<file path="src/rtl/rgb2yuv422.sv">
// ---------------------------------------------------------------------------
// rgb2yuv422
//   Converts 24-bit RGB pixels into a 4:2:2 YCbCr stream. Every input pixel
//   produces one output word {Y, C}. C alternates between the two chroma
//   components across each pixel pair (even slot / odd slot). Pairing restarts
//   at every rising edge of the data enable.
//
//   Pipeline (latency 4 clk_i cycles, the same for every pixel):
//     stage 1 : registered BT.601 products
//     stage 2 : registered Y/Cb/Cr sums and pixel phase
//     stage 3 : pair-hold register (even pixel waits for its odd partner)
//     stage 4 : registered chroma select/average and outputs
//
// Parameters
//   CHROMA_AVG : 1 = average chroma over each pair, 0 = use the even pixel's
//                chroma (co-sited decimation)
//   CB_FIRST   : 1 = Cb in even slots / Cr in odd slots, 0 = swapped
//
// Ports
//   clk_i  in   1   clock, rising edge
//   rst_i  in   1   synchronous active-high reset
//   vs_i   in   1   vertical sync, delayed through the pipeline unchanged
//   de_i   in   1   data enable, rgb_i valid when high
//   rgb_i  in  24   {R, G, B}, 8 bits unsigned each
//   vs_o   out  1   vs_i delayed by 4 cycles
//   de_o   out  1   de_i delayed by 4 cycles
//   yc_o   out 16   {Y, C}; 16'h1080 whenever de_o is low
// ---------------------------------------------------------------------------
module rgb2yuv422 #(
    parameter int CHROMA_AVG = 1,
    parameter int CB_FIRST   = 1
) (
    input  logic        clk_i,
    input  logic        rst_i,
    input  logic        vs_i,
    input  logic        de_i,
    input  logic [23:0] rgb_i,
    output logic        vs_o,
    output logic        de_o,
    output logic [15:0] yc_o
);

    localparam logic [15:0] YC_BLANK = 16'h1080;

    // Rounded mean of two 8-bit chroma samples: (a + b + 1) >> 1.
    function automatic logic [7:0] avg_round(input logic [7:0] a, input logic [7:0] b);
        logic [8:0] sum;
        sum = {1'b0, a} + {1'b0, b} + 9'd1;
        return sum[8:1];
    endfunction

    // ------------------------------------------------------------------
    // Stage 1: products
    // ------------------------------------------------------------------
    logic [15:0] r_s, g_s, b_s;
    assign r_s = {8'd0, rgb_i[23:16]};
    assign g_s = {8'd0, rgb_i[15:8]};
    assign b_s = {8'd0, rgb_i[7:0]};

    // Largest product is 129*255 = 32895, so 16 bits hold every term.
    logic [15:0] yr_r, yg_r, yb_r;
    logic [15:0] ur_r, ug_r, ub_r;
    logic [15:0] vr_r, vg_r, vb_r;
    logic        s1_de_r, s1_vs_r;

    // Stage 1 register: coefficient products plus control delay.
    always_ff @(posedge clk_i) begin
        if (rst_i) begin
            yr_r    <= 16'd0;
            yg_r    <= 16'd0;
            yb_r    <= 16'd0;
            ur_r    <= 16'd0;
            ug_r    <= 16'd0;
            ub_r    <= 16'd0;
            vr_r    <= 16'd0;
            vg_r    <= 16'd0;
            vb_r    <= 16'd0;
            s1_de_r <= 1'b0;
            s1_vs_r <= 1'b0;
        end else begin
            yr_r    <= r_s * 16'd66;
            yg_r    <= g_s * 16'd129;
            yb_r    <= b_s * 16'd25;
            ur_r    <= r_s * 16'd38;
            ug_r    <= g_s * 16'd74;
            ub_r    <= b_s * 16'd112;
            vr_r    <= r_s * 16'd112;
            vg_r    <= g_s * 16'd94;
            vb_r    <= b_s * 16'd18;
            s1_de_r <= de_i;
            s1_vs_r <= vs_i;
        end
    end

    // ------------------------------------------------------------------
    // Stage 2: sums and pixel phase
    // ------------------------------------------------------------------
    // The chroma sums are formed modulo 2^17. Partial results may wrap, but
    // the final value is always within 4336..61456, so bits [15:8] are exact.
    logic [16:0] y_sum_s, cb_sum_s, cr_sum_s;
    assign y_sum_s  = {1'b0, yr_r} + {1'b0, yg_r} + {1'b0, yb_r} + 17'd4224;
    assign cb_sum_s = 17'd32896 + {1'b0, ub_r} - {1'b0, ur_r} - {1'b0, ug_r};
    assign cr_sum_s = 17'd32896 + {1'b0, vr_r} - {1'b0, vg_r} - {1'b0, vb_r};

    logic [7:0] s2_y_r, s2_cb_r, s2_cr_r;
    logic       s2_de_r, s2_vs_r, s2_ph_r;
    logic       ph_next_r;   // phase the next contiguous pixel will take
    logic       de_rise_s;

    // A de rising edge at this stage starts a new line, and any de gap counts
    // as a line end.
    assign de_rise_s = s1_de_r & ~s2_de_r;

    // Stage 2 register: truncated sums, control delay and pixel phase.
    always_ff @(posedge clk_i) begin
        if (rst_i) begin
            s2_y_r    <= 8'd0;
            s2_cb_r   <= 8'd0;
            s2_cr_r   <= 8'd0;
            s2_de_r   <= 1'b0;
            s2_vs_r   <= 1'b0;
            s2_ph_r   <= 1'b0;
            ph_next_r <= 1'b0;
        end else begin
            s2_y_r  <= y_sum_s[15:8];
            s2_cb_r <= cb_sum_s[15:8];
            s2_cr_r <= cr_sum_s[15:8];
            s2_de_r <= s1_de_r;
            s2_vs_r <= s1_vs_r;
            if (s1_de_r) begin
                s2_ph_r   <= de_rise_s ? 1'b0 : ph_next_r;
                ph_next_r <= de_rise_s ? 1'b1 : ~ph_next_r;
            end else begin
                s2_ph_r   <= 1'b0;
                ph_next_r <= 1'b0;
            end
        end
    end

    // ------------------------------------------------------------------
    // Stage 3: pair hold
    // ------------------------------------------------------------------
    logic [7:0] s3_y_r, s3_cb_r, s3_cr_r;
    logic       s3_de_r, s3_vs_r, s3_ph_r;

    // Stage 3 register: holds a pixel while its successor sits in stage 2.
    always_ff @(posedge clk_i) begin
        if (rst_i) begin
            s3_y_r  <= 8'd0;
            s3_cb_r <= 8'd0;
            s3_cr_r <= 8'd0;
            s3_de_r <= 1'b0;
            s3_vs_r <= 1'b0;
            s3_ph_r <= 1'b0;
        end else begin
            s3_y_r  <= s2_y_r;
            s3_cb_r <= s2_cb_r;
            s3_cr_r <= s2_cr_r;
            s3_de_r <= s2_de_r;
            s3_vs_r <= s2_vs_r;
            s3_ph_r <= s2_ph_r;
        end
    end

    // ------------------------------------------------------------------
    // Stage 4: chroma select / average and output
    // ------------------------------------------------------------------
    // An even pixel in stage 3 is paired only when stage 2 holds its odd
    // successor. A lone even pixel at a line end keeps its own chroma.
    logic       pair_s;
    logic [7:0] c1_own_s, c2_own_s, c1_next_s, c2_next_s;
    logic [7:0] first_s, second_s;
    logic [7:0] c2_hold_r;   // second chroma of the pair, used by the odd slot
    logic [15:0] yc_next_s;

    assign pair_s    = s3_de_r & ~s3_ph_r & s2_de_r & s2_ph_r;
    assign c1_own_s  = (CB_FIRST != 0) ? s3_cb_r : s3_cr_r;
    assign c2_own_s  = (CB_FIRST != 0) ? s3_cr_r : s3_cb_r;
    assign c1_next_s = (CB_FIRST != 0) ? s2_cb_r : s2_cr_r;
    assign c2_next_s = (CB_FIRST != 0) ? s2_cr_r : s2_cb_r;

    // Chroma for the pair: averaged when enabled and a partner exists.
    always_comb begin
        first_s  = c1_own_s;
        second_s = c2_own_s;
        if (pair_s && (CHROMA_AVG != 0)) begin
            first_s  = avg_round(c1_own_s, c1_next_s);
            second_s = avg_round(c2_own_s, c2_next_s);
        end else begin
            first_s  = c1_own_s;
            second_s = c2_own_s;
        end
    end

    // Output word: blank when idle, first chroma on even, held chroma on odd.
    always_comb begin
        yc_next_s = YC_BLANK;
        if (!s3_de_r) begin
            yc_next_s = YC_BLANK;
        end else if (!s3_ph_r) begin
            yc_next_s = {s3_y_r, first_s};
        end else begin
            yc_next_s = {s3_y_r, c2_hold_r};
        end
    end

    // Stage 4 register: outputs and the held second chroma.
    always_ff @(posedge clk_i) begin
        if (rst_i) begin
            yc_o      <= YC_BLANK;
            de_o      <= 1'b0;
            vs_o      <= 1'b0;
            c2_hold_r <= 8'd0;
        end else begin
            yc_o <= yc_next_s;
            de_o <= s3_de_r;
            vs_o <= s3_vs_r;
            if (s3_de_r && !s3_ph_r) begin
                c2_hold_r <= second_s;
            end else begin
                c2_hold_r <= c2_hold_r;
            end
        end
    end

endmodule

</file>
<file path="config.mk">
export PLATFORM = asap7
export DESIGN_NAME = rgb2yuv422
export DESIGN_NICKNAME = d
export VERILOG_FILES = /design/src/rtl/rgb2yuv422.sv
export SDC_FILE = /design/constraint.sdc
export NUM_CORES = 1
export LEC_CHECK = 0
export BUFFER_PORTS_ARGS = -buffer_cell BUFx2_ASAP7_75t_R
export CORE_ASPECT_RATIO = 1.25
export CORE_UTILIZATION = 60
export CORNER = BC
export CTS_BUF_LIST = BUFx8_ASAP7_75t_R
export CTS_CLUSTER_DIAMETER = 5
export DETAILED_ROUTE_END_ITERATION = 16
export PLACE_DENSITY = 0.9
export SLEW_MARGIN = 20
export SYNTH_ARGS = -nofsm -noshare
export SYNTH_HDL_FRONTEND = slang
export SYNTH_SLANG_ARGS = --single-unit
</file>
<file path="constraint.sdc">
# times in ps, capacitances in fF
create_clock -name clk_i -period 515 [get_ports clk_i]
set_clock_uncertainty 5 [all_clocks]
set_input_delay 25.75 -clock clk_i [delete_from_list [all_inputs] [get_ports clk_i]]
set_output_delay 25.75 -clock clk_i [all_outputs]
set_load 0.5 [all_outputs]
</file>
# Word-level counts from Yosys, hierarchy flattened
# Cells that the tools add are included.
[word_totals] reg_bits=227 in_bits=28 output_inout_bits=18 elab_cells=75
[op_classes] addsub=13 n_mul=9 mux=4 bitwise=9 n_reduce_logical=5
[op_table] cell="16-bit subtractor" n=4
[op_table] cell="8-bit by 6-bit multiplier with 14-bit output, second input constant" n=3
[op_table] cell="16-bit adder" n=2
[op_table] cell="16-bit adder, first input constant" n=2
[op_table] cell="8-bit by 5-bit multiplier with 13-bit output, second input constant" n=2
[op_table] cell="8-bit two-way mux" n=3
[op_table] cell="8-bit by 3-bit multiplier with 11-bit output, second input constant" n=2
[op_table] cell="8-bit by 8-bit adder with 9-bit output" n=2
[op_table] cell="9-bit by 1-bit adder with 9-bit output, second input constant" n=2
[op_table] cell="16-bit by 13-bit adder with 16-bit output, second input constant" n=1
[op_table] cell="8-bit by 8-bit multiplier with 16-bit output, second input constant" n=1
[op_table] cell="8-bit by 4-bit multiplier with 12-bit output, second input constant" n=1
[op_table] cell="1-bit NOT" n=5
[op_table] cell="1-bit AND" n=4
[op_table] cell="2-bit OR reduction" n=2
[op_table] cell="3-bit OR reduction" n=1
[op_table] cell="1-bit logical AND" n=1
[op_table] cell="1-bit logical NOT" n=1
[op_table] cell="1-bit two-way mux" n=1

# Longest topological paths before layout
# Gate-level depths: netlist of run 1.
[depth] word_depth=6 mapped_depth=17

# Worst setup path after synthesis of run 1
# Ideal clock, no wire load.
[synth_path] path_kind="in2reg" start="input rgb_i[10]" end="register vg_r[12]" setup_time_ps=15.0 arrival_time_ps=442.6 required_time_ps=495.0 setup_slack_ps=52.4 cell_stages=14 path_cell_list="BUFx3 BUFx2 INVx1 FAx1 NAND2x1 FAx1 FAx1 MAJx2 MAJx2 MAJx2 MAJx2 OA21x2 XOR2x2 AND2x2"
[synth_between] elab_chain_cells=1
[synth_rtl] item="start: declaration" line="37" source="input logic [23:0] rgb_i,"
[synth_rtl] item="8-bit by 6-bit multiplier with 14-bit output" line="88" source="vg_r <= g_s * 16'd94;"
[synth_rtl] item="end signal: assignment" line="88"
[synth_rtl] item="end: declaration" line="63" source="logic [15:0] vr_r, vg_r, vb_r;"
# Every way passes these cells.
# A chain may end at the register's enable or synchronous reset.

# Worst setup path after layout of run 1
[layout_path] start="input rgb_i[9]" end="register vg_r[11]"
# Same word-level chain as after synthesis.

==> results of run 1 <==
[kinds of logic (layout without fill, tap and decap cells)]
| kind of cell | after synthesis | after routing | synth area share, % |
|---|---|---|---|
| buf+inv | 265 | 303 | 7.31 |
| fa+ha+maj | 148 | 148 | 14.6 |
| flops | 190 | 190 | 30.2 |
| simple gates | 399 | 399 | 19.4 |
| compound gates | 204 | 204 | 13.4 |
| xor+xnor | 172 | 172 | 15.0 |
[final cells by class]
class / count / area, sq um
multi-input combinational: 923 / 115
fill: 1316 / 109
sequential: 190 / 55.4
inverter: 206 / 9.03
timing repair buffer: 65 / 4.87
tap: 144 / 4.20
clock inverter: 15 / 3.27
clock buffer: 17 / 2.97
[where the power goes]
part           leakage, nW  switching (mW)  internal [mW]
clock network         4.02           0.236          0.176
logic                 96.9           0.747          0.959
registers             30.5          0.0675          0.717
[sequential cells by signal, summed over array words and instances, names as in the netlist, 8 cells and up]
register and count:
ur_r 12, yr_r 14, yc_o 16, c2_next_s 8
yg_r 16, ug_r 12, c1_own_s 8, vg_r 13
c1_next_s 8, vr_r 9, c2_hold_r 8, yb_r 13
c2_own_s 8, ub_r 10, s3_y_r 8, s2_y_r 8
vb_r 8
[worst min-delay path by stage]
stage | startpoint | end | slack, ps | depth (start not counted)
after floorplan | rst_i | s2_de_r | 17 | 1
after global placement | s3_y_r[4] | yc_o[12] | 26 | 1
after detailed placement | s3_y_r[4] | yc_o[12] | 26 | 1
after CTS | rgb_i[0] | yb_r[0] | 0.5 | 3
after global routing | rgb_i[0] | yb_r[0] | 2 | 3
final | rgb_i[1] | yb_r[1] | 3 | 2
[critical path: cells and delay by family]
kind | cells | cell delay, ps
compound gates | 7 | 162
fa+ha+maj | 2 | 149
buf+inv | 3 | 68
simple gates | 2 | 50
[metal layers]
layer | GRT usage, % | share of wire [%] | vias up
M7 | 0 | 0 | -
M6 | 0 | 0 | 0
M5 | 3.07 | 3.5 | 0
M4 | 2.01 | 7.9 | 63
M3 | 24.6 | 59 | 531
M2 | 19.4 | 29 | 6068
M1 | - | - | 4224
[per-stage QoR]
| stage | util [%] | instances | instance area (sq um) | setup WS [ps] |
|---|---|---|---|---|
| CTS | 64.1 | 1560 | 194 | 89.6 |
| floorplan | - | 1378 | 183 | 52.4 |
| global route | 64.1 | 1560 | 194 | 74.8 |
| detailed placement | 61.7 | 1517 | 187 | 39.2 |
| finish | 64.1 | 1560 | 194 | 87.2 |
| global placement | 61.7 | 1517 | 187 | 46.9 |
[layout by cell type (no fill, tap or decap), types with 3 or more instances in the layout]
master	n
CKINVDCx5p33	5
OR4x1	7
OR2x2	20
XNOR2x2	114
AND2x2	142
AND4x1	9
AO32x1	15
AO31x2	4
AO21x1	49
AOI22x1	3
NAND3x1	3
AO22x1	7
OR3x1	33
MAJx2	46
XOR2x2	58
OAI21x1	20
OA31x2	4
INVx1	205
AND3x1	48
AOI21x1	15
NAND2x1	52
FAx1	102
DFFHQNx1	190
BUFx3	9
OAI22x1	4
BUFx2	56
BUFx8	17
AND5x1	4
AO221x1	4
OA211x2	24
OA21x2	33
AOI211x1	14
NOR2x1	78
[timing repair]
action,CTS,global route
setup buffers,0,0
hold buffers,11,0
hold endpoints to repair,12,0
==> run_results.csv, run 1 <==
group,metric,value,unit
routing,drt_iter0_drc,287,
critical_path,path_max_fanout,15,
timing,finalHoldViolations,0,
floorplanning,boundaryPins,46,
routing,routedWlPerCell,1.96,microns
place,portBuffers,45,
timing,fin_hold_ws,3.35,ps
layout,area_growth,5.95,%
clock_network,insertion_delay,52,ps
logic_synthesis,synth_commonest_cells,"206 x INVx1, 190 x DFFHQNx1, 142 x AND2x2",
routing,vias,10900,
critical_path,startpoint_type,"primary input",
routing,drt-total-wl,3050,microns
logic_synthesis,avgSynthCellArea,0.133,sq um
timing,slew_violations,0,
clock_network,cts.sinks,190,
power,p_total,2.90,mW
timing,fin_crit_sh,83.1,%
routing,m4_length,240,microns
clock_network,clk_pin_slew,16,ps
floorplanning,rows,72,
floorplanning,die_area,380,sq um
routing,wl_m2,892,microns
critical_path,cp_data_arrival_time,458,ps
grt,grt_pass1_wl,4990,microns
timing,setup_viol,0,
logic_synthesis,synth_cells,1378,
place,dpl.hpwl,2440,microns
hold_path,hold_class,"in2reg",
logic_synthesis,synth.net_count,1508,
grt,gr-usage-all-layers,10.2,%
power,pwr_density_cell,14900,nW/um^2
timing,tightest_slew,155,ps
critical_path,crit_end,"vg_r[11]",
layout,drive_gt1_share,38.8,%
logic_synthesis,synthArstFlopShare,0,%
floorplanning,coreArea,303,sq um
critical_path,cp.required,545,ps
routing,avgViaCountPerCell,6.98,
critical_path,path_class,"in2reg",
place,globalplace.congestion,0.613,
timing,relSlewSlack,51.5,%
clock_network,root_buffer,"BUFx8",
clock_network,ctsResizeCount,0,
grt,grt_max_degree,51,
layout,final_nets,1533,
critical_path,r2r-start,"ug_r[9]",
routing,drtPass1Iterations,6,
power,vdd_drop_max,6.85,mV
critical_path,r2r_end,"c1_next_s[7]",
critical_path,ff2ff_setup_slack,126,ps
floorplanning,initial_core_util,60.5,%
timing,max_freq,2.34,GHz
logic_synthesis,yosysMostFrequentCell,"INVx1",
logic_synthesis,seq_area_frac_synth,30.2,%
critical_path,setup.worst_path.end_class,"flop",
timing,rsz0062_at_grt,"no",
clock_network,cts_max_path_buffers,2,
critical_path,worstRegToRegCells,11,
timing,min_period,428,ps
timing,fin_tns_setup,0,ps
critical_path,cp_slowest_cell,"FAx1",
status,outcome,"completed",
logic_synthesis,synthFlopType,"DFFHQNx1",
logic_synthesis,yosysTopAreaCell,"DFFHQNx1",
logic_synthesis,yosys_warnings,1,
grt,grt_overflow_total,0,
routing,drcViolationCount,0,
logic_synthesis,synth_top_area_share,30.2,%
routing,ant_nets,0,
logic_synthesis,syn_area,183,sq um
clock_network,numCtsBuffers,17,
clock_network,h-tree-depth,4,
grt,grt_pass1_vias,10800,
logic_synthesis,ys_top_cells_by_area,"DFFHQNx1 30%, FAx1 11%, XNOR2x2 10%",
critical_path,slowest_delay,83,ps
power,leakage,131,nW
critical_path,crit_start,"rgb_i[9]",
logic_synthesis,ys_seq_elements,190,
floorplanning,die_w,17.6,microns
routing,m3_length,1810,microns
critical_path,worstPathCellList,"BUFx2 -> BUFx2 -> INVx1 -> FAx1 -> NAND2x1 -> FAx1 -> AO22x1 -> AO32x1 -> AO222x2 -> OA211x2 -> OR3x1 -> AO21x1 -> AO21x1 -> AOI21x1",
clock_network,cts_tree,"done",
layout,n_antenna_cell,0,
run,max_cap_viol_count,0,
floorplanning,die-height,21.5,microns
logic_synthesis,ys_types,41,
Power figures use the tool's default switching activity.
==> inputs of run 2 (changes only) <==
--- a/config.mk
+++ b/config.mk
@@ -5,6 +5,7 @@
 export SDC_FILE = /design/constraint.sdc
 export NUM_CORES = 1
 export LEC_CHECK = 0
+export ABC_AREA = 1
 export BUFFER_PORTS_ARGS = -buffer_cell BUFx2_ASAP7_75t_R
 export CORE_ASPECT_RATIO = 1.25
 export CORE_UTILIZATION = 60
@@ -12,7 +13,7 @@
 export CTS_BUF_LIST = BUFx8_ASAP7_75t_R
 export CTS_CLUSTER_DIAMETER = 5
 export DETAILED_ROUTE_END_ITERATION = 16
-export PLACE_DENSITY = 0.9
+export PLACE_DENSITY = 0.89
 export SLEW_MARGIN = 20
 export SYNTH_ARGS = -nofsm -noshare
 export SYNTH_HDL_FRONTEND = slang
==> constraint.sdc (replaced) <==
# times in ps, capacitances in fF
create_clock -name clk_i -period 410 [get_ports clk_i]
set_clock_uncertainty 5 [all_clocks]
set_input_delay 20.5 -clock clk_i [delete_from_list [all_inputs] [get_ports clk_i]]
set_output_delay 20.5 -clock clk_i [all_outputs]
set_load 0.5 [all_outputs]
==> run 2 against run 1 <==
Count of clock-buffer cells in the layout increased by 1. Register-to-register slack got worse by 60 ps. Combinational power increased by 31%. Critical path type unchanged. Critical path depth unchanged. Synthesized cell count increased by 16%. First-iteration DRC count decreased by 21%. Routed wire length increased by 5.0%. Utilization increased by 0.24 points. Hold slack got worse by 2.9 ps. Non-clock buffer count increased by 8.
==> run_results.csv, run 2 <==
group,metric,value,unit
timing,finalHoldViolations,0,
clock_network,hold_buffers,20,
clock_network,clk_pin_slew,16,ps
critical_path,path_class,"in2reg",
power,switching_share,43.1,%
layout,final_cell_mix,"289 x INVx1, 190 x DFFHQNx1, 185 x NOR2x1",
routing,ant_nets,0,
hold_path,hold_depth,3,
place,dp_slack,21.4,ps
clock_network,cts_max_path_buffers,2,
timing,setup_viol,0,
critical_path,worstPathCellList,"BUFx2 -> BUFx2 -> INVx1 -> FAx1 -> NAND2x1 -> FAx1 -> INVx1 -> AO22x1 -> OAI21x1 -> AOI21x1 -> INVx1 -> NAND2x1 -> NAND3x1 -> AOI21x1",
floorplanning,die-height,22.3,microns
grt,gr-usage-all-layers,10.1,%
floorplanning,die_area,405,sq um
timing,tightest_slew,172,ps
critical_path,cp_common_cell,"INVx1",
power,pwr-share-comb,60.7,%
timing,slew_violations,0,
place,globalplace.congestion,0.612,
layout,stdcell_count,1797,
logic_synthesis,yosysTopAreaCell,"DFFHQNx1",
clock_network,ctsResizeCount,0,
power,power_switching,1.59,mW
logic_synthesis,syn_area,197,sq um
critical_path,worstRegToRegCells,11,
timing,fin_crit_sh,86.0,%
power,p_clk_share,12.9,%
logic_synthesis,avgSynthCellArea,0.124,sq um
clock_network,insertion_delay,52,ps
grt,grt_max_degree,52,
power,p_total,3.69,mW
place,dp_cells,1748,
routing,routedWlPerCell,1.78,microns
floorplanning,initial_core_util,61.1,%
logic_synthesis,yosys_warnings,1,
critical_path,cp_top_family,"adder cells",
floorplanning,boundaryPins,46,
run,max_cap_viol_count,0,
logic_synthesis,ys_seq_elements,190,
critical_path,ff2ff_setup_slack,66,ps
routing,drcViolationCount,0,
logic_synthesis,synthArstFlopShare,0,%
power,vdd_drop_max,7.15,mV
clock_network,h-tree-depth,4,
routing,m3_length,1880,microns
critical_path,startpoint_type,"primary input",
floorplanning,die_w,18.2,microns
hold_path,holdPathEnd,"c2_own_s[7]",
routing,routed.top_layer,"M5",
logic_synthesis,synth_cells,1594,
place,placed_cell_area,201,sq um
logic_synthesis,yosysMostFrequentCell,"INVx1",
layout,drive_gt1_share,27.5,%
power,p_int,2.10,mW
place,dpl.hpwl,2740,microns
routing,drt_iter0_drc,227,
routing,drtPass1Iterations,4,
timing,relSlewSlack,46.1,%
layout,reg_top3,"yc_o (16), yg_r (16), yr_r (14)",
status,outcome,"completed",
routing,wl_m2,962,microns
layout,final_common_cell,"INVx1",
critical_path,cp.required,441,ps
routing,drt-total-wl,3210,microns
critical_path,worst-path-buf-inv,5,
routing,avgViaCountPerCell,6.55,
clock_network,root_buffer,"BUFx8",
critical_path,r2r_end,"s2_y_r[7]",
hold_path,hp-start,"rst_i",
critical_path,setup.worst_path.end_class,"flop",
grt,grt_overflow_total,0,
clock_network,numCtsBuffers,17,
logic_synthesis,ys_types,40,
timing,fin_tns_setup,0,ps
timing,max_freq,2.84,GHz
logic_synthesis,synth_top_area_share,28.1,%
floorplanning,rows,74,
layout,fin_util,64.3,%
layout,n_antenna_cell,0,
layout,area_growth,5.30,%
critical_path,cp_slowest_cell,"FAx1",
routing,m4_length,257,microns
timing,rsz0062_at_grt,"no",
power,pwr_density_cell,17800,nW/um^2
routing,vias,11800,
place,portBuffers,45,
logic_synthesis,ys_top_cells_by_area,"DFFHQNx1 28%, FAx1 11%, XOR2x2 8.6%",
timing,min_period,352,ps
layout,final_nets,1769,
timing,fin_hold_ws,0.491,ps
clock_network,cts_tree,"done",
critical_path,path_max_fanout,11,
logic_synthesis,synth_commonest_cells,"289 x INVx1, 190 x DFFHQNx1, 185 x NOR2x1",
floorplanning,coreArea,323,sq um
critical_path,slowest_delay,80,ps
layout,finalInstanceArea,207,sq um
hold_path,hold_class,"in2reg",
logic_synthesis,synthFlopType,"DFFHQNx1",
clock_network,post_cts.repair.setup_buffers,0,
power,seqPwrFrac,26.4,%
logic_synthesis,synth.net_count,1724,
grt,grt_pass1_wl,5320,microns
grt,grt_pass1_vias,11700,
logic_synthesis,seq_area_frac_synth,28.1,%
power,leakage,134,nW
timing,setup_ws,57.6,ps
critical_path,cp_data_arrival_time,383,ps
clock_network,cts.sinks,190,
critical_path,r2r-start,"yg_r[10]",
## run 2: changes by cell type after synthesis, sizes merged, moves of 51 or more
cell / delta
OA21: +51
XNOR2: -88
NOR2: +111
INV: +90
NAND2: +82
AOI21: +73
OAI21: +57
XOR2: +52
## run 2: worst max path at each step
stage                     cells past startpoint  endpoint  startpoint  slack [ps]
final                                        14  vg_r[13]   rgb_i[11]          58
after global routing                         14  vg_r[13]   rgb_i[11]          49
after CTS                                    14  vg_r[13]   rgb_i[11]          63
after detailed placement                     11  vg_r[12]   rgb_i[11]          21
after global placement                       11  vg_r[12]   rgb_i[11]          28
after floorplan                              13  vg_r[12]   rgb_i[12]          33
## run 2: routing by layer
layer	track usage, %	up-vias
M7	0	-
M6	0	0
M5	2.83	0
M4	2.27	58
M3	23.7	524
M2	19.5	6437
M1	-	4756
## run 2: final cells by class
cell class | count | area [sq um]
Clock buffer | 18 | 3.15
Clock inverter | 11 | 1.47
Fill cell | 1454 | 115
Inverter | 296 | 13.1
Multi-Input combinational cell | 1061 | 124
Sequential cell | 190 | 55.4
Tap cell | 148 | 4.32
Timing Repair Buffer | 73 | 5.51
## run 2: logic make-up (layout without fill, tap and decap cells)
logic type / Yosys count / after routing / synth area share (%)
AND/OR/NAND/NOR: 494 / 494 / 23.0
AO/OA/AOI/OAI: 322 / 322 / 18.0
buffers and inverters: 343 / 398 / 8.68
flip-flops: 190 / 190 / 28.1
XOR/XNOR: 136 / 136 / 11.1
adder cells (fa/ha/maj): 109 / 109 / 11.0
## run 2: power groups by stage
stage | clock, mW | sequential [mW] | combinational, mW
after floorplan | 0 | 0.986 | 2.09
after global placement | 0 | 0.997 | 2.21
after detailed placement | 0 | 0.999 | 2.24
after CTS | 0.480 | 0.976 | 2.25
after global routing | 0.501 | 0.980 | 2.34
final | 0.478 | 0.975 | 2.24
## run 2: tightest hold or removal path, delay by kind of cell
| family | cells | cell delay [ps] |
|---|---|---|
| buf+inv | 2 | 31 |
| simple gates | 1 | 11 |
==> inputs of run 3 (changes only) <==
--- a/config.mk
+++ b/config.mk
@@ -8,12 +8,12 @@
 export ABC_AREA = 1
 export BUFFER_PORTS_ARGS = -buffer_cell BUFx2_ASAP7_75t_R
 export CORE_ASPECT_RATIO = 1.25
-export CORE_UTILIZATION = 60
+export CORE_UTILIZATION = 38
 export CORNER = BC
 export CTS_BUF_LIST = BUFx8_ASAP7_75t_R
 export CTS_CLUSTER_DIAMETER = 5
 export DETAILED_ROUTE_END_ITERATION = 16
-export PLACE_DENSITY = 0.89
+export PLACE_DENSITY = 0.65
 export SLEW_MARGIN = 20
 export SYNTH_ARGS = -nofsm -noshare
 export SYNTH_HDL_FRONTEND = slang
==> run 3 against run 2 <==
Non-clock buffer count rose by 13. Largest power group unchanged. Hold slack improved by 4.0 ps. Largest cell class unchanged. Setup slack improved by 4.1 ps. Utilization fell by 23 points. Routed wire length rose by 5.9%. Via count fell by 2.2%. First-iteration DRC count fell by 4.8%. Global-route usage fell by 3.1 points.
==> run_results.csv, run 3 (synthesis results as in run 2) <==
group,metric,value,unit
power,leakage,135,nW
hold_path,hold_class,"in2reg",
clock_network,post_cts.repair.setup_buffers,0,
status,outcome,"completed",
place,dp_slack,22.1,ps
critical_path,cp_top_family,"adder cells",
routing,drcViolationCount,0,
clock_network,numCtsBuffers,17,
grt,gr-usage-all-layers,7.00,%
grt,grt_pass1_vias,11500,
floorplanning,die_area,614,sq um
floorplanning,initial_core_util,38.6,%
critical_path,startpoint_type,"primary input",
critical_path,path_max_fanout,11,
critical_path,setup.worst_path.end_class,"flop",
timing,max_freq,2.87,GHz
layout,n_antenna_cell,0,
timing,tightest_slew,255,ps
clock_network,insertion_delay,53,ps
clock_network,cts.sinks,190,
place,placed_cell_area,203,sq um
routing,avgViaCountPerCell,6.22,
timing,fin_crit_sh,84.9,%
layout,finalInstanceArea,212,sq um
routing,ant_nets,0,
clock_network,root_buffer,"BUFx8",
floorplanning,die_w,22.4,microns
timing,relSlewSlack,20.2,%
timing,min_period,348,ps
power,pwr_density_cell,17800,nW/um^2
layout,final_common_cell,"INVx1",
critical_path,cp_slowest_cell,"FAx1",
routing,drt-total-wl,3390,microns
layout,final_cell_mix,"288 x INVx1, 190 x DFFHQNx1, 185 x NOR2x1",
floorplanning,boundaryPins,46,
routing,routedWlPerCell,1.83,microns
floorplanning,die-height,27.5,microns
layout,multi_input_area,124,sq um
critical_path,cp_common_cell,"INVx1",
timing,rsz0062_at_grt,"no",
layout,fillers,2480,
layout,ff_latch_area,55.4,sq um
layout,area_growth,7.44,%
place,dpl.hpwl,2900,microns
grt,grt_max_degree,88,
place,globalplace.congestion,0.564,
critical_path,cp_data_arrival_time,379,ps
grt,grt_overflow_total,0,
clock_network,clk_pin_slew,15,ps
power,vdd_drop_max,5.17,mV
clock_network,cts_tree,"done",
layout,reg_top3,"yc_o (16), yg_r (16), yr_r (14)",
grt,grt_pass1_wl,5550,microns
timing,slew_violations,0,
layout,final_nets,1782,
critical_path,slowest_delay,77,ps
place,portBuffers,45,
timing,finalHoldViolations,0,
critical_path,worstPathCellList,"BUFx2 -> BUFx2 -> INVx1 -> FAx1 -> NAND2x1 -> FAx1 -> INVx1 -> AO22x1 -> OAI21x1 -> AOI21x1 -> INVx1 -> NAND2x1 -> NAND3x1 -> AOI21x1",
routing,drt_iter0_drc,216,
run,max_cap_viol_count,0,
clock_network,h-tree-depth,4,
timing,setup_viol,0,
critical_path,path_class,"in2reg",
floorplanning,coreArea,510,sq um
floorplanning,rows,93,
clock_network,cts_max_path_buffers,2,
layout,stdcell_count,1851,
routing,vias,11500,
place,dp_cells,1789,
routing,drtPass1Iterations,4,
layout,fin_util,41.5,%
layout,drive_gt1_share,28.3,%
timing,setup_ws,61.7,ps
critical_path,cp.required,441,ps
critical_path,worst-path-buf-inv,5,
timing,fin_tns_setup,0,ps
-- run 3: final cells by class --
| type | count | share of cell area, % |
|---|---|---|
| inverter | 296 | 6.18 |
| clock buffer | 18 | 1.49 |
| multi-input combinational | 1061 | 58.8 |
| tap | 186 | 2.56 |
| timing repair buffer | 86 | 3.07 |
| sequential | 190 | 26.2 |
| clock inverter | 14 | 1.69 |
-- run 3: layer usage --
layer	wire length, microns	track usage (%)	up-vias
M1	-	-	4781
M2	1260	14.5	6402
M3	1930	16.3	295
M4	151	1.26	33
M5	51	1.55	0
M6	0	0	0
M7	0	0	-
-- run 3: timing repair --
| action | CTS | global route |
|---|---|---|
| hold buffers | 30 | 0 |
| resized for setup | 0 | 0 |
| endpoints found under the hold margin | 32 | 0 |
| endpoints found under the setup margin | 0 | 0 |
-- run 3: stage by stage --
| step | hold slack [ps] | total power, mW |
|---|---|---|
| after CTS | 0.727 | 3.79 |
| after global placement | 28.4 | 3.23 |
| after detailed placement | 28.1 | 3.25 |
| final | 4.44 | 3.76 |
| after floorplan | 17.7 | 3.07 |
| after global routing | 1.83 | 3.91 |
-- run 3: final timing paths --
kind,start,to,slack (ps),cells after the start
max,rgb_i[11],vg_r[13],62,14
min,rst_i,de_o,4,4
max reg2reg,yg_r[10],s2_y_r[7],74,11
min reg2reg,s3_y_r[4],yc_o[12],26,1
-- run 3: worst reg2reg max path, stage by stage, from the launching register on --
cell	delay, ps
DFFHQNx1	43
FAx1	54
AND2x2	27
INVx1	10
FAx1	72
NAND2x1	30
INVx1	16
NAND3x1	24
NOR2x1	12
NOR2x1	11
NAND3x1	8
AOI21x1	10
-- run 3: report_power, final --
part	switching (mW)	internal [mW]	total, mW
sequential	0.0839	0.891	0.975
combinational	1.24	1.00	2.25
clock	0.307	0.237	0.544
total	1.64	2.13	3.76
